**src/rtl/mbist_pkg.sv**
```systemverilog
// Shared types and March C- element tables for the MBIST controller.
// Elements: E0 up w0, E1 up r0w1, E2 up r1w0, E3 dn r0w1, E4 dn r1w0, E5 up r0.
package mbist_pkg;

  typedef enum logic [1:0] {
    IDLE,
    RUN,
    DRAIN,
    DONE
  } state_t;

  localparam logic [2:0] E0 = 3'd0;
  localparam logic [2:0] E1 = 3'd1;
  localparam logic [2:0] E2 = 3'd2;
  localparam logic [2:0] E3 = 3'd3;
  localparam logic [2:0] E4 = 3'd4;
  localparam logic [2:0] E5 = 3'd5;

  localparam logic OP_R = 1'b0;
  localparam logic OP_W = 1'b1;

  function automatic logic elem_down(input logic [2:0] e);
    return (e == E3) || (e == E4);
  endfunction

  function automatic logic [1:0] elem_nops(input logic [2:0] e);
    return ((e == E0) || (e == E5)) ? 2'd1 : 2'd2;
  endfunction

  function automatic logic elem_op(
    input logic [2:0] e,
    input logic       idx
  );
    logic op;
    op = idx ? OP_W : OP_R;
    if (e == E0) op = OP_W;
    if (e == E5) op = OP_R;
    return op;
  endfunction

  // Background bit for op idx: read expects the old value, write sets the new one.
  function automatic logic elem_bg(
    input logic [2:0] e,
    input logic       idx
  );
    logic bg;
    bg = 1'b0;
    if ((e == E1) || (e == E3)) bg = idx;
    if ((e == E2) || (e == E4)) bg = ~idx;
    return bg;
  endfunction

endpackage

```
**src/rtl/mbist_march_ctrl_if.sv**
```systemverilog
// Single-port test memory bus between the MBIST controller and the memory.
interface mbist_march_ctrl_if #(
  parameter int DATA_WIDTH = 8,
  parameter int ADDR_WIDTH = 4
);

  logic                  write_read;
  logic [ADDR_WIDTH-1:0] address;
  logic [DATA_WIDTH-1:0] wdata;
  logic [DATA_WIDTH-1:0] rdata;

  modport master (
    output write_read,
    output address,
    output wdata,
    input  rdata
  );

  modport slave (
    input  write_read,
    input  address,
    input  wdata,
    output rdata
  );

endinterface

```
**src/rtl/mbist_rd_cmp.sv**
```systemverilog
// Read-check pipeline, comparator and first-fail capture.
// MBIST_FAIL_CNT_EN adds a saturating mismatch counter.
module mbist_rd_cmp
  import mbist_pkg::*;
#(
  parameter int DATA_WIDTH = 8,
  parameter int ADDR_WIDTH = 4,
  parameter int RD_LATENCY = 2
) (
  input  logic                  clk,
  input  logic                  rst,
  input  logic                  clear,
  input  logic                  in_valid,
  input  logic                  in_bg,
  input  logic [ADDR_WIDTH-1:0] in_addr,
  input  logic [2:0]            in_elem,
  input  logic [DATA_WIDTH-1:0] rdata,
`ifdef MBIST_FAIL_CNT_EN
  output logic [15:0]           fail_cnt,
`endif
  output logic                  fail,
  output logic [ADDR_WIDTH-1:0] fail_addr,
  output logic [2:0]            fail_elem,
  output logic [DATA_WIDTH-1:0] fail_data
);

  logic                  pv  [RD_LATENCY];
  logic                  pbg [RD_LATENCY];
  logic [ADDR_WIDTH-1:0] pa  [RD_LATENCY];
  logic [2:0]            pe  [RD_LATENCY];
  logic                  mismatch;

  assign mismatch = pv[RD_LATENCY-1] &&
    (rdata != {DATA_WIDTH{pbg[RD_LATENCY-1]}});

  always_ff @(posedge clk or posedge rst) begin
    if (rst) begin
      for (int i = 0; i < RD_LATENCY; i++) begin
        pv[i]  <= 1'b0;
        pbg[i] <= 1'b0;
        pa[i]  <= '0;
        pe[i]  <= E0;
      end
    end else begin
      pv[0]  <= in_valid & ~clear;
      pbg[0] <= in_bg;
      pa[0]  <= in_addr;
      pe[0]  <= in_elem;
      for (int i = 1; i < RD_LATENCY; i++) begin
        pv[i]  <= pv[i-1] & ~clear;
        pbg[i] <= pbg[i-1];
        pa[i]  <= pa[i-1];
        pe[i]  <= pe[i-1];
      end
    end
  end

  // Diagnostics freeze on the first mismatch of a test.
  always_ff @(posedge clk or posedge rst) begin
    if (rst) begin
      fail      <= 1'b0;
      fail_addr <= '0;
      fail_elem <= E0;
      fail_data <= '0;
    end else if (clear) begin
      fail      <= 1'b0;
      fail_addr <= '0;
      fail_elem <= E0;
      fail_data <= '0;
    end else if (mismatch) begin
      fail <= 1'b1;
      if (!fail) begin
        fail_addr <= pa[RD_LATENCY-1];
        fail_elem <= pe[RD_LATENCY-1];
        fail_data <= rdata;
      end
    end
  end

`ifdef MBIST_FAIL_CNT_EN
  always_ff @(posedge clk or posedge rst) begin
    if (rst) begin
      fail_cnt <= '0;
    end else if (clear) begin
      fail_cnt <= '0;
    end else if (mismatch && (fail_cnt != 16'hFFFF)) begin
      fail_cnt <= fail_cnt + 16'd1;
    end
  end
`endif

endmodule

```
**src/rtl/mbist_march_ctrl.sv**
```systemverilog
// March C- MBIST controller for a single-port memory with 1-cycle wdata lead.
// Optional MBIST_FAIL_CNT_EN exposes a saturating mismatch counter.
module mbist_march_ctrl
  import mbist_pkg::*;
#(
  parameter int DATA_WIDTH = 8,
  parameter int ADDR_WIDTH = 4,
  parameter int ADDR_LAST  = 15,
  parameter int RD_LATENCY = 2
) (
  input  logic                  clk,
  input  logic                  rst,
  input  logic                  start,
  output logic                  busy,
  output logic                  done,
  output logic                  fail,
  output logic [ADDR_WIDTH-1:0] fail_addr,
  output logic [2:0]            fail_elem,
  output logic [DATA_WIDTH-1:0] fail_data,
`ifdef MBIST_FAIL_CNT_EN
  output logic [15:0]           fail_cnt,
`endif
  mbist_march_ctrl_if.master    mem
);

  localparam logic [ADDR_WIDTH-1:0] A_LAST = ADDR_WIDTH'(ADDR_LAST);
  localparam int CW = $clog2(RD_LATENCY + 1) + 1;

  state_t                state, state_nx;
  logic [2:0]            elem;
  logic [2:0]            elem_nx;
  logic [ADDR_WIDTH-1:0] addr;
  logic                  opi;
  logic [CW-1:0]         dcnt;
  logic                  accept, run;
  logic                  op_last, addr_last;
  logic                  gen_op, gen_bg;

  logic                  cmd_valid, cmd_op, cmd_bg;
  logic [ADDR_WIDTH-1:0] cmd_addr;
  logic [2:0]            cmd_elem;

  assign run       = (state == RUN);
  assign accept    = start && ((state == IDLE) || (state == DONE));
  assign busy      = run || (state == DRAIN);
  assign done      = (state == DONE);
  assign gen_op    = elem_op(elem, opi);
  assign gen_bg    = elem_bg(elem, opi);
  assign op_last   = opi || (elem_nops(elem) == 2'd1);
  assign addr_last = elem_down(elem) ? (addr == '0) : (addr == A_LAST);
  assign elem_nx   = elem + 3'd1;

  always_ff @(posedge clk or posedge rst) begin
    if (rst) state <= IDLE;
    else     state <= state_nx;
  end

  always_comb begin
    state_nx = state;
    unique case (state)
      IDLE, DONE: if (start) state_nx = RUN;
      RUN: if ((elem == E5) && addr_last && op_last) state_nx = DRAIN;
      DRAIN: if (dcnt == CW'(RD_LATENCY)) state_nx = DONE;
      default: state_nx = IDLE;
    endcase
  end

  // All ops at one address complete before the address steps.
  always_ff @(posedge clk or posedge rst) begin
    if (rst) begin
      elem <= E0;
      addr <= '0;
      opi  <= 1'b0;
      dcnt <= '0;
    end else if (accept) begin
      elem <= E0;
      addr <= '0;
      opi  <= 1'b0;
      dcnt <= '0;
    end else if (run) begin
      if (!op_last) begin
        opi <= 1'b1;
      end else begin
        opi <= 1'b0;
        if (!addr_last) begin
          addr <= elem_down(elem) ? addr - 1'b1 : addr + 1'b1;
        end else if (elem != E5) begin
          elem <= elem_nx;
          addr <= elem_down(elem_nx) ? A_LAST : '0;
        end
      end
    end else if (state == DRAIN) begin
      dcnt <= dcnt + 1'b1;
    end
  end

  // Command stage: op/addr lag the generator so wdata leads by one cycle.
  always_ff @(posedge clk or posedge rst) begin
    if (rst) begin
      cmd_valid <= 1'b0;
      cmd_op    <= OP_R;
      cmd_bg    <= 1'b0;
      cmd_addr  <= '0;
      cmd_elem  <= E0;
    end else begin
      cmd_valid <= run;
      cmd_op    <= run ? gen_op : OP_R;
      cmd_bg    <= gen_bg;
      cmd_addr  <= run ? addr : '0;
      cmd_elem  <= elem;
    end
  end

  assign mem.write_read = cmd_op;
  assign mem.address    = cmd_addr;
  assign mem.wdata      = run ? {DATA_WIDTH{gen_bg}} : '0;

  mbist_rd_cmp #(
    .DATA_WIDTH (DATA_WIDTH),
    .ADDR_WIDTH (ADDR_WIDTH),
    .RD_LATENCY (RD_LATENCY)
  ) u_rd_cmp (
    .clk       (clk),
    .rst       (rst),
    .clear     (accept),
    .in_valid  (cmd_valid && (cmd_op == OP_R)),
    .in_bg     (cmd_bg),
    .in_addr   (cmd_addr),
    .in_elem   (cmd_elem),
    .rdata     (mem.rdata),
`ifdef MBIST_FAIL_CNT_EN
    .fail_cnt  (fail_cnt),
`endif
    .fail      (fail),
    .fail_addr (fail_addr),
    .fail_elem (fail_elem),
    .fail_data (fail_data)
  );

endmodule

```
**src/flat_wrapper.sv**
```systemverilog
// flat-port wrapper written by rule: the top's interface ports become plain ports
module mbist_march_ctrl_flat import mbist_pkg::*;
#(
  parameter int DATA_WIDTH = 8,
  parameter int ADDR_WIDTH = 4,
  parameter int ADDR_LAST  = 15,
  parameter int RD_LATENCY = 2
)
  (clk, rst, start, busy, done, fail, fail_addr, fail_elem, fail_data, mem_write_read, mem_address, mem_wdata, mem_rdata);
  mbist_march_ctrl_if #(.DATA_WIDTH(DATA_WIDTH), .ADDR_WIDTH(ADDR_WIDTH)) mem_i ();
  input  logic clk;
  input  logic rst;
  input  logic start;
  output logic busy;
  output logic done;
  output logic fail;
  output logic [ADDR_WIDTH-1:0] fail_addr;
  output logic [2:0] fail_elem;
  output logic [DATA_WIDTH-1:0] fail_data;
  output wire logic [$bits(mem_i.write_read)-1:0] mem_write_read;
  output wire logic [$bits(mem_i.address)-1:0] mem_address;
  output wire logic [$bits(mem_i.wdata)-1:0] mem_wdata;
  input wire logic [$bits(mem_i.rdata)-1:0] mem_rdata;
  assign mem_write_read = mem_i.write_read;
  assign mem_address = mem_i.address;
  assign mem_wdata = mem_i.wdata;
  assign mem_i.rdata = mem_rdata;
  mbist_march_ctrl #(.DATA_WIDTH(DATA_WIDTH), .ADDR_WIDTH(ADDR_WIDTH), .ADDR_LAST(ADDR_LAST), .RD_LATENCY(RD_LATENCY)) u_core (.clk(clk), .rst(rst), .start(start), .busy(busy), .done(done), .fail(fail), .fail_addr(fail_addr), .fail_elem(fail_elem), .fail_data(fail_data), .mem(mem_i));
endmodule
```
**config.mk**
```make
export PLATFORM = ihp-sg13g2
export DESIGN_NAME = mbist_march_ctrl_flat
export DESIGN_NICKNAME = d
export VERILOG_FILES = /design/src/rtl/mbist_pkg.sv /design/src/rtl/mbist_march_ctrl_if.sv /design/src/rtl/mbist_rd_cmp.sv /design/src/rtl/mbist_march_ctrl.sv /design/src/flat_wrapper.sv
export SDC_FILE = /design/constraint.sdc
export NUM_CORES = 1
export LEC_CHECK = 0
export BUFFER_PORTS_ARGS = -buffer_cell sg13g2_buf_4
export CORE_ASPECT_RATIO = 0.9
export CORE_MARGIN = 25
export CORE_UTILIZATION = 25
export DETAILED_ROUTE_END_ITERATION = 10
export PLACE_DENSITY = 0.53
export SYNTH_ARGS = -nofsm -noshare
export SYNTH_HDL_FRONTEND = slang
export SYNTH_SLANG_ARGS = --single-unit
```
**constraint.sdc**
```tcl
create_clock -name clk -period 2.31 [get_ports clk]
set_clock_uncertainty 0.2 [all_clocks]
set_input_delay 0.3465 -clock clk [delete_from_list [all_inputs] [get_ports clk]]
set_output_delay 0.3465 -clock clk [all_outputs]
set_load 0.02 [all_outputs]
```
**ihp-sg13g2_excerpts/config.mk**
```make
# Some lines of ihp-sg13g2/config.mk
# The design's config.mk overrides what is set with ?=.
export DONT_USE_CELLS += \
sg13g2_lgcp_1 \
sg13g2_sighold \
sg13g2_slgcp_1 \
sg13g2_dfrbp_2
export IO_PLACER_V ?= Metal2
export IO_PLACER_H ?= Metal3
export CORE_MARGIN ?= 17.5
export PLACE_DENSITY ?= 0.65
export MIN_ROUTING_LAYER    ?= Metal2
export MAX_ROUTING_LAYER    ?= Metal5
```
**ihp-sg13g2_excerpts/tech.lef**
```lef
# Some lines of ihp-sg13g2/lef/sg13g2_tech.lef
LAYER Metal1
  TYPE ROUTING ;
  DIRECTION HORIZONTAL ;
  PITCH 0.42 ;
  WIDTH 0.16 ;
END Metal1
LAYER Metal2
  TYPE ROUTING ;
  DIRECTION VERTICAL ;
  PITCH 0.48 ;
  WIDTH 0.20 ;
END Metal2
LAYER Metal3
  TYPE ROUTING ;
  DIRECTION HORIZONTAL ;
  PITCH 0.42 ;
  WIDTH 0.20 ;
END Metal3
LAYER Metal4
  TYPE ROUTING ;
  DIRECTION VERTICAL ;
  PITCH 0.48 ;
  WIDTH 0.20 ;
END Metal4
LAYER Metal5
  TYPE ROUTING ;
  DIRECTION HORIZONTAL ;
  PITCH 0.42 ;
  WIDTH 0.20 ;
END Metal5
# Some lines of ihp-sg13g2/lef/sg13g2_stdcell.lef
SITE CoreSite
  CLASS CORE ;
  SIZE 0.48 BY 3.78 ;
END CoreSite
```
**ihp-sg13g2_excerpts/setRC.tcl**
```tcl
# Some lines of ihp-sg13g2/setRC.tcl
# kohm/um and pF/um, for estimates until the routed wires are extracted.
set_layer_rc -layer Metal2 -resistance 2.53519E-03 -capacitance 1.69121E-04
set_layer_rc -layer Metal3 -resistance 1.54329E-03 -capacitance 1.82832E-04
set_layer_rc -layer Metal4 -resistance 6.31424E-04 -capacitance 1.66454E-04
set_layer_rc -layer Metal5 -resistance 6.84051E-04 -capacitance 8.57431E-05
set_wire_rc -signal -resistance 2.07259E-03 -capacitance 1.73072E-04
set_wire_rc -clock -resistance 2.48603E-03 -capacitance 1.44812E-04
```
**ihp-sg13g2_excerpts/cells.lib**
```liberty
/* An excerpt, not the whole library; the values are those that the flow read. It holds, for a
   selection of cell families, the type with the most total area after synthesis (run 1). It also
   covers part of the worst setup path after layout (run 1). Delay tables are given for some arcs of
   that path, cut to the rows and columns near its slews and loads. Where several tables fit an
   arc's edges, the slowest sets its delay; tables that set no delay on this path are left out. The
   other tables are samples, cut to their first index points. Other cells, attributes and tables are
   omitted. */
/* ihp-sg13g2/lib/sg13g2_stdcell_typ_1p20V_25C.lib */
library (sg13g2_stdcell_typ_1p20V_25C) {
  delay_model : table_lookup;
  capacitive_load_unit (1,pf);
  leakage_power_unit : "1pW";
  time_unit : "1ns";
  voltage_unit : "1V";
  nom_temperature : 25;
  nom_voltage : 1.2;
  operating_conditions (sg13g2_stdcell_typ_1p20V_25C) {
    process : 1;
    temperature : 25;
    voltage : 1.2;
  }
  power_lut_template (POWER_7x7ds1) {
    variable_1 : input_transition_time;
    variable_2 : total_output_net_capacitance;
  }
  lu_table_template (TIMING_DELAY_7x7ds1) {
    variable_1 : input_net_transition;
    variable_2 : total_output_net_capacitance;
  }
  power_lut_template (passive_POWER_7x1ds1) {
    variable_1 : input_transition_time;
  }
  cell (sg13g2_a21o_1) {
    area : 12.7008;
    pin (X) {
      direction : "output";
      function : "((A1*A2)+B1)";
      max_capacitance : 0.3;
      timing () {
        related_pin : "B1";
        timing_sense : positive_unate;
        timing_type : combinational;
        when : "(A1 * !A2)";
        cell_rise (TIMING_DELAY_7x7ds1) {
          index_1 ("0.0186, 0.0966");
          index_2 ("0.001, 0.0234");
          values ( \
            "0.0528939, 0.119182", \
            "0.0869486, 0.154797" \
          );
        }
      }
    }
    pin (A1) {
      direction : "input";
      capacitance : 0.00271758;
    }
    pin (A2) {
      direction : "input";
      capacitance : 0.00280734;
    }
    pin (B1) {
      direction : "input";
      capacitance : 0.00263163;
    }
  }
  cell (sg13g2_a21oi_1) {
    area : 9.072;
    cell_leakage_power : 114.477;
    pin (Y) {
      direction : "output";
      function : "!((A1*A2)+B1)";
      max_capacitance : 0.3;
    }
    pin (A1) {
      direction : "input";
      capacitance : 0.00301392;
    }
    pin (A2) {
      direction : "input";
      capacitance : 0.00304949;
    }
    pin (B1) {
      direction : "input";
      capacitance : 0.00287829;
    }
  }
  cell (sg13g2_buf_1) {
    area : 7.2576;
    pin (X) {
      direction : "output";
      function : "A";
      max_capacitance : 0.3;
      timing () {
        related_pin : "A";
        timing_sense : positive_unate;
        timing_type : combinational;
        cell_rise (TIMING_DELAY_7x7ds1) {
          index_1 ("0.0186, 0.0966");
          index_2 ("0.039, 0.0648");
          values ( \
            "0.158891, 0.230819", \
            "0.192875, 0.26469" \
          );
        }
      }
    }
    pin (A) {
      direction : "input";
      capacitance : 0.00226339;
    }
  }
  cell (sg13g2_dfrbpq_1) {
    area : 48.9888;
    cell_leakage_power : 510.516;
    pin (Q) {
      direction : "output";
      function : "IQ";
      max_capacitance : 0.3;
      timing () {
        related_pin : "CLK";
        timing_sense : non_unate;
        timing_type : rising_edge;
        cell_rise (TIMING_DELAY_7x7ds1) {
          index_1 ("0.0186, 0.0966, 0.174");
          index_2 ("0.001, 0.0234, 0.039");
          values ( \
            "0.156312, 0.221556, 0.264872", \
            "0.193883, 0.259702, 0.303134", \
            "0.219552, 0.28525, 0.328671" \
          );
        }
      }
    }
    pin (CLK) {
      direction : "input";
      capacitance : 0.00276968;
      internal_power () {
        rise_power (passive_POWER_7x1ds1) {
          index_1 ("0.0186, 0.0966, 0.174");
          values ( \
            "0.0110468, 0.0106605, 0.0106869" \
          );
        }
      }
    }
    pin (D) {
      direction : "input";
      capacitance : 0.00141962;
    }
    pin (RESET_B) {
      direction : "input";
      capacitance : 0.00508666;
    }
    ff (IQ,IQN) {
      clear : "RESET_B'";
      clocked_on : "CLK";
      next_state : "D";
    }
  }
  cell (sg13g2_nand2_1) {
    area : 7.2576;
    cell_leakage_power : 81.2456;
    pin (Y) {
      direction : "output";
      function : "!(A*B)";
      max_capacitance : 0.3;
      internal_power () {
        related_pin : "B";
        rise_power (POWER_7x7ds1) {
          index_1 ("0.0186, 0.0966");
          index_2 ("0.001, 0.0234");
          values ( \
            "0.00191815, 0.00206323", \
            "0.00176814, 0.00192937" \
          );
        }
      }
    }
    pin (A) {
      direction : "input";
      capacitance : 0.00288593;
    }
    pin (B) {
      direction : "input";
      capacitance : 0.00297812;
    }
  }
  cell (sg13g2_xnor2_1) {
    area : 14.5152;
    pin (Y) {
      direction : "output";
      function : "!(A^B)";
      max_capacitance : 0.3;
      timing () {
        related_pin : "A";
        timing_sense : non_unate;
        timing_type : combinational;
        cell_fall (TIMING_DELAY_7x7ds1) {
          index_1 ("0.0966, 0.174");
          index_2 ("0.001, 0.0234, 0.039");
          values ( \
            "0.0771565, 0.180533, 0.245791", \
            "0.0959418, 0.212407, 0.280224" \
          );
        }
      }
    }
    pin (A) {
      direction : "input";
      capacitance : 0.00562179;
    }
    pin (B) {
      direction : "input";
      capacitance : 0.00508831;
    }
  }
}
```
Yosys cells after proc, flatten, opt, wreduce, memory -nomap -nowiden:

Cells that the tools add are included.

* register bits after elaboration: 57
* input bits: 11
* word-level logic and storage cells: 123

* add/sub/neg operators: 4
* equality and inequality tests: 21
* mux-type cells: 43
* bitwise gates (word level): 5
* reductions and logical operators: 28

Operator list (count)
* 4-bit 2-to-1 mux: 11
* 3-bit 2-to-1 mux: 11
* 8-bit 2-to-1 mux: 4
* 3-bit by 2-bit == test with 1-bit output, second input constant: 4
* 1-bit 2-to-1 mux: 12
* 2-bit nonzero test: 6
* 2-bit inequality test, second input constant: 5
* 3-bit == test, second input constant: 3
* 1-bit logical OR: 8
* 2-bit 2-to-1 mux: 4
* 8-bit inequality test: 1
* 3-bit by 1-bit adder with 3-bit output, second input constant: 2
* 3-bit inequality test, second input constant: 2
* 2-bit case mux with 3 select lines: 1
* 3-bit AND reduction: 2
* 1-bit logical AND: 5
* 4-bit by 1-bit adder with 4-bit output, second input constant: 1
* 2-bit by 1-bit == test with 1-bit output, second input constant: 2
* 2-bit == test, second input constant: 2
* 4-bit == test, second input constant: 1
* 4-bit logical NOT: 1
* 2-bit AND reduction: 2
* 4-bit AND reduction: 1
* 4-bit by 1-bit subtractor with 4-bit output, second input constant: 1
* other kinds (6): 9

Logic depth before layout (Yosys ltp):

Gate-level depths: netlist (run 1).

* word-level depth: 9
* depth in mapped cells: 7
* gate-level depth less buffers: 5

Cells and area by module:

From an unflattened synthesis (run 1), not the netlist that was laid out.

* cells, all modules: 274
* area, all modules: 5051.1 um^2

By module, submodules not included
* mbist_march_ctrl: times used 1, cells an instance 175, area an instance 2598.0 um^2
* mbist_rd_cmp: times used 1, cells an instance 99, area an instance 2453.1 um^2

Least setup slack after synthesis (run 1):

OpenSTA, ideal clock, no wires.

* path kind: register to output
* start point: reg u_core.elem[0]
* end point: out mem_wdata[1]
* data arrival time: 0.843 ns
* setup slack: 0.920 ns
* stages on the path, launching flop included: 6
* buffers on the path: 2
* path through: dfrbpq_1 > buf_16 > nor2b_2 > a21o_1 > and2_1 > buf_1

* cells in the longest elaborated chain, start to end: 5

Ends and longest elaborated chain
* start, declared: RTL line mbist_march_ctrl.sv:30 `logic [2:0] elem;`
* start signal, assigned: RTL line mbist_march_ctrl.sv:88 `elem <= elem_nx;`
* 3-bit by 1-bit == test with 1-bit output or 3-bit by 2-bit == test with 1-bit output (tied branches): RTL line mbist_pkg.sv:48 `if ((e == E1) || (e == E3)) bg = idx;`
* 1-bit logical OR: RTL line mbist_pkg.sv:48
* 1-bit 2-to-1 mux: RTL line mbist_pkg.sv:48
* 1-bit 2-to-1 mux *: RTL line mbist_pkg.sv:49 `if ((e == E2) || (e == E4)) bg = ~idx;`
* via u_core.gen_bg: RTL line mbist_march_ctrl.sv:37 `logic gen_op, gen_bg;`
* 8-bit 2-to-1 mux *: RTL line mbist_march_ctrl.sv:116 `assign mem.wdata = run ? {DATA_WIDTH{gen_bg}} : '0;`
* end, declared: RTL line flat_wrapper.sv:22 `output wire logic [$bits(mem_i.wdata)-1:0] mem_wdata;`

The timed path passes the listed nets; every way through them passes the cells marked *.

Worst setup path in the final report (run 1):

* start point: reg u_core.elem[2]
* end point: out mem_wdata[1]

Same word-level chain as after synthesis.

Use of the excerpt's cells after synthesis (run 1):

Instances and area
* dfrbpq_1: count 57, area 2792.4 um^2
* nand2_1: count 40, area 290.3 um^2
* a21oi_1: count 20, area 181.4 um^2
* buf_1: count 8, area 58.1 um^2
* a21o_1: count 4, area 50.8 um^2
* xnor2_1: count 2, area 29.0 um^2
* types not in the excerpt (27): count 109, area 1143.0 um^2
* total: count 240, area 4545.0 um^2

Cell delays on the worst setup path of the routed design (run 1):

Loads are pin plus wire capacitance. Wire resistance can move a delay away from a plain table lookup.

* path kind: register to output
* launch clock arrival: 0.2847 ns

Arc by arc
* dfrbpq_1: arc CLK->Q, edge in and out rise->rise, input wire delay 0.0000 ns, input transition 0.0259 ns, fanout 3, output load 0.0138 pF, cell delay 0.1971 ns, arrival at the output 0.4818 ns
* buf_1: arc A->X, edge in and out rise->rise, input wire delay 0.0001 ns, input transition 0.0646 ns, fanout 8, output load 0.0396 pF, cell delay 0.1801 ns, arrival at the output 0.6620 ns
* xnor2_1: arc A->Y, edge in and out rise->fall, input wire delay 0.0003 ns, input transition 0.1664 ns, fanout 1, output load 0.0034 pF, cell delay 0.1067 ns, arrival at the output 0.7691 ns
* nor3_1: arc C->Y, edge in and out fall->rise, input wire delay 0.0000 ns, input transition 0.0542 ns, fanout 1, output load 0.0039 pF, cell delay 0.0924 ns, arrival at the output 0.8615 ns
* a21o_1: arc B1->X, edge in and out rise->rise, input wire delay 0.0000 ns, input transition 0.0907 ns, fanout 2, output load 0.0088 pF, cell delay 0.1078 ns, arrival at the output 0.9693 ns
* and2_1: arc B->X, edge in and out rise->rise, input wire delay 0.0001 ns, input transition 0.0510 ns, fanout 8, output load 0.0413 pF, cell delay 0.2023 ns, arrival at the output 1.1717 ns
* buf_4: arc A->X, edge in and out rise->rise, input wire delay 0.0011 ns, input transition 0.1743 ns, fanout 1, output load 0.0262 pF, cell delay 0.1636 ns, arrival at the output 1.3364 ns

* data arrival time: 1.3369 ns
* data required time: 1.7635 ns
* setup slack: 0.4266 ns

==> summary.md, run 1 <==
| Metric | Value |
|---|---|
| Status | complete, but fails checks |
| Failing checks | negative hold slack, max-fanout violations |
| DR vias/cell | 5.780 |
| Final net count | 320 |
| Vias | 1815 |
| Routability-driven placement congestion ratio | 0.5009 |
| Hold Path Origin | u_core.u_rd_cmp.pbg[1] |
| Slowest-stage cell, CP | dfrbpq_1 |
| Sequential fraction of the synthesis area | 61.44% |
| Crit end category | output pin |
| Hold Path Sink | u_core.u_rd_cmp.pbg[0] |
| Skew-Pair Late Insertion Delay | 0.29 ns |
| Cts hold-fix bufs | 9 |
| Area grow syn2layout | 31.94% |
| Mapped Nets | 251 |
| Largest net degree at the start of global routing | 17 |
| Leakage | 774.8 nW |
| Top FF cell, synth | dfrbpq_1 |
| Worst IR Drop VDD | 3724 uV |
| Hold Violations, Final | 3 |
| Placed cells | 281 |
| Worst reg2reg setup slack | 0.69 ns |
| Worst Path Buf+Inv | 2 |
| TritonCTS clock tree | built |
| Worst-case reg-to-reg path depth | 7 |
| Post-DRT Antenna Nets | 0 |
| CP max stage delay | 0.20 ns |
| Top-count cell post-synth | dfrbpq_1 |
| Total clock sinks | 57 |
| Post-Synthesis Cells | 240 |
| ANT cells | 0 |
| Site row count | 33 |
| Worst path cell trace | buf_1 > xnor2_1 > nor3_1 > a21o_1 > and2_1 > buf_4 |
| Setup Buffers After CTS | 0 |
| Yosys warns | 1 |
| Clock Tree Root | buf_8 |
| WL final | 7746 um |
| HP Class | reg -> reg |
| Vias in the first global route | 1892 |
| Drt pass-1 iters | 4 |
| Max_slew headroom | 83.10% |
| Antenna violations before repair | 0 |
| Unique cell type count in the Yosys netlist | 33 |
| Worst hold slack | -0.007084 ns |
| Hpwl dp | 5769 um |
| Max-fanout violation count | 1 |
| Chip height | 177.9 um |
| Comb power frac | 19.9% |
| Post-DR wirelength/cell | 24.67 um |
| TAP cells | 0 |
| First-pass GRT wire length | 12330 um |
| Worst r2r dst | u_core.addr[1] |
| Fin Setup TNS | 0 ns |
| Post-route clock period utilization | 81.53% |
| H-tree depth | 4 |
| Worst Max-Slew Pin Slew | 0.4238 ns |
| Switch Pwr | 0.0009192 W |
| Boundary Pins | 42 |
| # setup viols final | 0 |
| Register share of total power | 46.1% |
| Yosys reg bits | 57 |
| Total CTS buffers | 17 |
| WHS Path Cells | 0 |
| Pins Over Slew Limit | 0 |
| Tmin final | 1.883 ns |
| Filler Cell Count | 1132 |
| Internal power | 0.003253 W |
| Switching Share | 22.03% |
| Clock power frac | 34.0% |
| Synth cell count leaders | dfrbpq_1 (57), nand2_1 (40), a21oi_1 (20) |
| Non-filler instance count after layout | 314 |
| CP Launch Type | flip-flop |
| RR Startpoint | u_core.elem[0] |
| Largest cells by area after synthesis | dfrbpq_1 (61%), nand2_1 (6.4%), a21oi_1 (4.0%) |
| Critical-path maximum fanout | 8 |
| Yosys top cell area share | 61.44% |
| Clock Pin Slew Worst Setup and Hold Paths | 0.03 ns |
| Leading area contributor after synthesis | dfrbpq_1 |
| Drt first-iter violations | 65 |
| Core region area | 17660 um2 |
| WS Path Type | reg -> out |
| CTS resizes | 0 |
| Die area | 34180 um2 |
| Die width | 192.1 um |
| PwrDens | 695.9 nW/um2 |
| GRT Total Usage | 3.314% |
| # port buffers | 41 |
| Critical Path AT | 1.34 ns |
| Setup repair after global routing missed its margin | false |
| Max-Cap Viols | 0 |
| Post-route DRC | 0 |
| Initial Util | 25.73% |
| Syn Area/Cell | 18.94 um2 |
| Critical Path RT | 1.76 ns |
| Ratio of cells with drive above 1 in the final layout | 19.75% |
| Grt ovf | 0 |
| Highest Clock Rate | 531.0 MHz |
| Mapped cell area | 4545 um2 |
| CP top delay family | buffers and inverters |
| Clock Path Buffers | 2 |
-- flip-flops by register name, summed over array words and instances, names as in the netlist, 3 cells and up --
| name | cells |
|---|---|
| u_core.cmd_elem | 3 |
| u_core.u_rd_cmp.fail_data | 8 |
| u_core.u_rd_cmp.fail_elem | 3 |
| u_core.u_rd_cmp.pe | 6 |
| u_core.u_rd_cmp.pa | 8 |
| u_core.dcnt | 3 |
| u_core.mem.address | 4 |
| u_core.u_rd_cmp.fail_addr | 4 |
| u_core.elem | 3 |
| u_core.addr | 4 |
-- logic make-up after synthesis --
kind of cell              share of synthesized area, %
AOI/OAI and AO/OA                                9.539
muxes                                            2.395
and+or+nand+nor                                  19.16
DFF                                              61.44
xor gates and xnor gates                         1.277
buffers and inverters                            6.188
-- cell type report --
class	count	area, um2	area share, %
Clock buffer	17	749.3	12.50
Sequential cell	57	2792	46.57
Multi-Input combinational cell	152	1471	24.54
Inverter	12	65.32	1.089
Clock inverter	7	38.10	0.6354
Timing Repair Buffer	69	880.0	14.67
-- per-layer routing --
layer	wire [um]	up-vias	GRT usage, %
Metal4	2	0	0
Metal1	-	999	-
Metal3	3555	2	5.515
Metal2	4188	814	8.007
Metal5	0	-	0
-- metrics by stage --
step           hold slack, ns  power, W  utilization, %  setup slack (ns)  area, um2
6_report            -0.007084  0.004173           33.95            0.4266       5997
3_3_place_gp         -0.01595  0.002734           28.66            0.7017       5062
3_5_place_dp         -0.01578  0.002743           28.66            0.6901       5062
2_1_floorplan        -0.01642  0.002437               -            0.5564       4545
5_1_grt              0.001162  0.004361           33.95            0.3166       5997
4_1_cts             0.0001819  0.004217           33.95            0.4061       5997
-- worst max-delay path by stage --
stage | start | end | slack (ns) | cells past startpoint
floorplan | rst | u_core.addr[0] | 0.56 | 1
global placement | u_core.elem[0] | u_core.addr[1] | 0.70 | 7
detailed placement | mem_rdata[0] | u_core.u_rd_cmp.fail_addr[1] | 0.69 | 7
CTS | u_core.elem[2] | mem_wdata[1] | 0.41 | 6
global route | u_core.elem[2] | mem_wdata[7] | 0.32 | 6
finish | u_core.elem[2] | mem_wdata[1] | 0.43 | 6
-- power by group through the flow --
stage	sequential, W	combinational, W	clock, W
2_1_floorplan	0.00199	0.000449	0
3_3_place_gp	0.00194	0.000797	0
3_5_place_dp	0.00194	0.000805	0
4_1_cts	0.00193	0.000847	0.00144
5_1_grt	0.00196	0.000913	0.00149
6_report	0.00192	0.000831	0.00142
-- worst reg2reg max path, delay by kind of cell, from the launching register on --
kind | cells | stage delay [ns]
flip-flops | 1 | 0.19
buffers and inverters | 2 | 0.36
AO/OA/AOI/OAI | 2 | 0.22
AND/OR/NAND/NOR | 3 | 0.51
-- cells in the final DEF, fill, tap and decap left out, types with 6 or more instances in the layout --
cell type      count
dfrbpq_1          57
mux2_1             6
nor3_1             6
inv_1             19
buf_16            16
nor2_1            10
nand3_1            6
dlygate4sd3_1      9
nand2_1           40
buf_1             19
buf_4             41
o21ai_1           15
and2_1             8
a21oi_1           20
(Power assumes the default switching activity.)
==> inputs of run 2 (changes only) <==
Settings changed: PLACE_DENSITY 0.53 to 0.54.
Clock period 2.31 ns to 1.6 ns, I/O delays scaled along.
==> run 2 against run 1 <==
Effect of this change:
- the flow finishes with violations (max-fanout violations)
- critical endpoint is now mem_wdata[3]
- register-to-register slack worse by 0.49 ns
- clock-buffer cell count unchanged
- cell area up 4.9%
- final cell count up 6.1%
- routed wire length up 3.2%
- sequential share of layout area down 2.1 points
- highest routed layer unchanged
- clock power up 44%
==> summary.md, run 2 (synthesis results as in run 1) <==
| Metric | Value |
|---|---|
| Filler Cell Count | 1115 |
| TAP cells | 0 |
| Vias | 1869 |
| Critical-path maximum fanout | 8 |
| Site row count | 33 |
| Sequential Area | 2798 um2 |
| WS Path Type | reg -> out |
| Setup Buffers After CTS | 0 |
| Die area | 34180 um2 |
| Slowest-stage cell, CP | dfrbpq_2 |
| Total clock sinks | 57 |
| Clock Pin Slew Worst Setup and Hold Paths | 0.03 ns |
| PwrDens | 968.5 nW/um2 |
| Critical Path AT | 1.09 ns |
| Failing checks | max-fanout violations |
| Largest net degree at the start of global routing | 17 |
| Crit end category | output pin |
| WL final | 7996 um |
| Core region area | 17660 um2 |
| TritonCTS clock tree | built |
| Hold Violations, Final | 0 |
| Worst path cell trace | buf_2 > nor3_2 > a21o_1 > and2_2 > buf_4 |
| Vias in the first global route | 2001 |
| Post-route clock period utilization | 95.58% |
| Routability-driven placement congestion ratio | 0.5112 |
| Boundary Pins | 42 |
| Total CTS buffers | 17 |
| CP max stage delay | 0.21 ns |
| Antenna violations before repair | 0 |
| Clock Tree Root | buf_8 |
| Hpwl dp | 6000 um |
| Worst IR Drop VDD | 9375 uV |
| Post-DRT Antenna Nets | 0 |
| Worst setup margin | 0.07069 ns |
| Post-DR wirelength/cell | 24.01 um |
| Area grow syn2layout | 38.44% |
| Ratio of cells with drive above 1 in the final layout | 21.92% |
| Max_slew headroom | 85.95% |
| Most frequent cells in the layout | dfrbpq_1 (54), buf_4 (41), nand2_1 (40) |
| Post-route DRC | 0 |
| Commonest non-fill, non-tap cell in the layout | dfrbpq_1 |
| Final net count | 339 |
| # port buffers | 41 |
| H-tree depth | 4 |
| Max-fanout violation count | 1 |
| DR vias/cell | 5.613 |
| Leakage | 761.5 nW |
| Status | complete, but fails checks |
| Skew-Pair Late Insertion Delay | 0.29 ns |
| # setup viols final | 0 |
| Area post-placement | 5127 um2 |
| Chip height | 177.9 um |
| Tmin final | 1.529 ns |
| CP Launch Type | flip-flop |
| Grt ovf | 0 |
| Design Area, Final | 6292 um2 |
| First-pass GRT wire length | 12660 um |
| Critical Path RT | 1.16 ns |
| Dpl ws | 0.1827 ns |
| Drt first-iter violations | 86 |
| Biggest regs | u_core.u_rd_cmp.fail_data x8, u_core.u_rd_cmp.pa x8, u_core.u_rd_cmp.pe x6 |
| Drt pass-1 iters | 4 |
| Clock Path Buffers | 2 |
| Die width | 192.1 um |
| HP Class | reg -> reg |
| ANT cells | 0 |
| GRT Total Usage | 3.366% |
| Pins Over Slew Limit | 0 |
| Highest Clock Rate | 653.9 MHz |
| Area of the multi-input gates | 1481 um2 |
| Worst Max-Slew Pin Slew | 0.3523 ns |
| Max-Cap Viols | 0 |
| Initial Util | 25.73% |
==> run 2: cell types whose count changed in the layout (fill, tap and decap cells not counted), moves of 3 or more <==
cell	delta
dlygate4sd3_1	+13
buf_2	+4
dfrbpq_2	+3
dfrbpq_1	-3
==> run 2: routing by layer <==
| layer | routed length (um) | part of all wire (%) | track usage, % |
|---|---|---|---|
| Metal3 | 3700 | 46 | 5.729 |
| Metal4 | 15 | 0.19 | 0 |
| Metal5 | 0 | 0 | 0 |
| Metal2 | 4279 | 54 | 7.968 |
==> run 2: repair_timing <==
action | CTS | global route
cloned | 0 | 0
hold buffers | 22 | 0
resized for setup | 2 | 5
endpoints found under the setup margin | 8 | 9
endpoints found under the hold margin | 23 | 0
==> run 2: path summary, 6_finish.rpt <==
check                                      startpoint                endpoint  slack (ns)  cells after the start
worst max-delay path                   u_core.elem[0]            mem_wdata[3]        0.07                      5
worst min-delay path            u_core.mem.address[1]   u_core.u_rd_cmp.pa[5]       0.001                      0
worst max register to register        u_core.state[1]          u_core.elem[2]        0.20                      5
worst min register to register  u_core.mem.address[1]   u_core.u_rd_cmp.pa[5]       0.001                      0
max in group asynchronous                         rst         u_core.state[0]        0.41                      5
min in group asynchronous                         rst  u_core.u_rd_cmp.pbg[1]        0.39                      3
==> run 2: metrics by stage <==
step           utilization, %  std cells  total power (W)  TNS (ns)  hold WS (ns)
6_report                35.62        333         0.006094         0      0.001457
5_1_grt                 35.62        333         0.006368  -0.04850      0.002240
4_1_cts                 35.54        333         0.006150         0     0.0003315
3_5_place_dp            29.03        287         0.003990         0      -0.01578
3_3_place_gp            29.03        287         0.003976         0      -0.01595
2_1_floorplan               -        240         0.003515         0      -0.01642
==> run 2: worst max-delay path: cells and delay by family, from the launching register on <==
kind            cells  cell delay [ns]
simple gates        2             0.26
flops               1             0.21
compound gates      1             0.09
buf+inv             2             0.23
==> run 2: area by class of cell <==
class	count	area share, %
clock buffer	17	11.91
clock inverter	7	0.6055
inverter	12	1.067
multi-input combinational	152	23.53
sequential	57	44.46
timing repair buffer	88	18.43
==> run 2: where the power goes <==
group	switching, W	internal (W)	total (W)
Clock	0.000531	0.00150	0.00204
Combinational	0.000613	0.000643	0.00126
Sequential	0.000191	0.00261	0.00280
==> inputs of run 3 (changes only) <==
Settings changed: CORE_UTILIZATION 25 to 50, PLACE_DENSITY 0.54 to 0.88.
==> run 3 against run 2 <==
Effect of this change:
- the flow finishes with violations (negative hold slack, max-fanout violations, negative setup slack)
- clock-buffer cell count is the same
- critical path depth did not move
- flip-flop and latch count unchanged
- global-route usage rose by 2.2 points
- non-clock buffer count up 16
- setup slack lost 0.079 ns
- cell area fell by 2.7%
- critical path type unchanged
==> summary.md, run 3 (synthesis results as in run 1) <==
| Metric | Value |
|---|---|
| Status | complete, but fails checks |
| Failing checks | negative hold slack, max-fanout violations, negative setup slack |
| Post-DR wirelength/cell | 25.95 um |
| Setup repair after global routing missed its margin | true |
| Worst Max-Slew Pin Slew | 0.2506 ns |
| Post-DRT Antenna Nets | 0 |
| # port buffers | 41 |
| RR Startpoint | u_core.elem[1] |
| Total CTS buffers | 17 |
| DR vias/cell | 5.991 |
| PwrDens | 867.0 nW/um2 |
| Most frequent cells in the layout | dfrbpq_1 (54), nand2_1 (40), buf_4 (36) |
| # setup viols final | 6 |
| Skew-Pair Late Insertion Delay | 0.32 ns |
| Total clock sinks | 57 |
| CP max stage delay | 0.26 ns |
| Post-route DRC | 0 |
| Clock Pin Slew Worst Setup and Hold Paths | 0.03 ns |
| First-pass GRT wire length | 12980 um |
| Critical path launch point | u_core.opi |
| H-tree depth | 4 |
| TritonCTS clock tree | built |
| Core region area | 8680 um2 |
| Vias in the first global route | 1923 |
| Pins Over Slew Limit | 0 |
| Critical Path RT | 1.16 ns |
| Tmin final | 1.608 ns |
| Site row count | 23 |
| Max-fanout violation count | 1 |
| Chip height | 140.5 um |
| Worst hold slack | -0.003081 ns |
| Vias | 2091 |
| Biggest regs | u_core.u_rd_cmp.fail_data x8, u_core.u_rd_cmp.pa x8, u_core.u_rd_cmp.pe x6 |
| Slowest-stage cell, CP | dfrbpq_1 |
| Ratio of cells with drive above 1 in the final layout | 22.92% |
| TAP cells | 0 |
| Drt pass-1 iters | 4 |
| WL final | 9056 um |
| ANT cells | 0 |
| CP top delay family | simple AND/OR/NAND/NOR gates |
| Max-Cap Viols | 0 |
| GRT Total Usage | 5.544% |
| Hold Path Origin | u_core.u_rd_cmp.pa[5] |
| Worst path cell trace | nor3_2 > a21o_1 > and2_2 > buf_2 > buf_8 |
| Commonest non-fill, non-tap cell in the layout | dfrbpq_1 |
| Worst setup margin | -0.008488 ns |
| Max_slew headroom | 90.00% |
| Hold Violations, Final | 1 |
| Worst Path Buf+Inv | 2 |
| Clock Path Buffers | 2 |
| Die width | 150.5 um |
| Routability-driven placement congestion ratio | 0.4978 |
| Post-route clock period utilization | 100.5% |
| Highest Clock Rate | 621.7 MHz |
| Boundary Pins | 42 |
| Fin Setup TNS | -0.02119 ns |
| Die area | 21140 um2 |
| Initial Util | 52.36% |
| Finished Core Util | 70.55% |
| CP Launch Type | flip-flop |
| Final net count | 355 |
| Antenna violations before repair | 0 |
| Area grow syn2layout | 34.73% |
| Crit end category | output pin |
| Critical-path maximum fanout | 8 |
| Drt first-iter violations | 119 |
| Largest net degree at the start of global routing | 17 |
| Clock Tree Root | buf_4 |
| Worst IR Drop VDD | 5122 uV |
| Hpwl dp | 5699 um |
| Grt ovf | 0 |
| Critical Path AT | 1.17 ns |
| Leakage | 216.9 nW |
| HP Class | reg -> reg |
| WS Path Type | reg -> out |
-- run 3: per-stage QoR --
step	cell area (um2)	power, W	hold slack (ns)	cells	setup slack, ns
final	6124	0.005309	-0.003081	349	-0.008488
after global routing	6124	0.005559	0.01304	349	-0.08569
after CTS	5877	0.005246	0.003605	332	-0.01259
after detailed placement	5124	0.003975	-0.01551	288	0.1226
after global placement	5124	0.003920	-0.01571	288	0.1635
after floorplan	4547	0.003515	-0.01642	240	0.3098
-- run 3: repair_timing --
| action | in CTS | in global routing |
|---|---|---|
| setup endpoints to repair | 8 | 22 |
| hold buffers | 19 | 0 |
| pin swaps | 1 | 3 |
| endpoints found under the hold margin | 23 | 0 |
| cloned | 0 | 0 |
| gates resized for setup | 3 | 19 |
| setup buffers | 1 | 17 |
-- run 3: final timing paths --
check                                         to  slack (ns)  cells after the start
setup reg to reg                  u_core.addr[2]        0.09                      8
min in group asynchronous  u_core.u_rd_cmp.pv[1]        0.37                      3
setup / recovery                    mem_wdata[2]      -0.008                      5
hold reg to reg            u_core.u_rd_cmp.pa[1]      -0.003                      0
hold / removal             u_core.u_rd_cmp.pa[1]      -0.003                      0
max in group asynchronous         u_core.dcnt[1]        0.41                      5
-- run 3: area by class of cell --
type                       count  area (um2)
fill                         372        2556
clock inverter                 7       38.10
clock buffer                  17       391.9
sequential                    57        2798
inverter                      12       67.13
multi-input combinational    152        1486
timing repair buffer         104        1343
-- run 3: layer usage --
| metal | global-route usage [%] | wire, um |
|---|---|---|
| Metal2 | 14.77 | 5208 |
| Metal4 | 0 | 260 |
| Metal5 | 0 | 0 |
| Metal3 | 8.127 | 3588 |
-- run 3: worst reg2reg max path: cells and delay by family, from the launching register on --
| family | cells | stage delay (ns) |
|---|---|---|
| flip-flops | 1 | 0.20 |
| multiplexers | 2 | 0.29 |
| AO/OA/AOI/OAI | 2 | 0.26 |
| AND/OR/NAND/NOR | 1 | 0.07 |
| buffers and inverters | 3 | 0.36 |
-- run 3: power by group --
group | switching, W | total [W] | internal, W
Combinational | 0.000646 | 0.00129 | 0.000644
Sequential | 0.000212 | 0.00282 | 0.00261
Clock | 0.000435 | 0.00120 | 0.000764
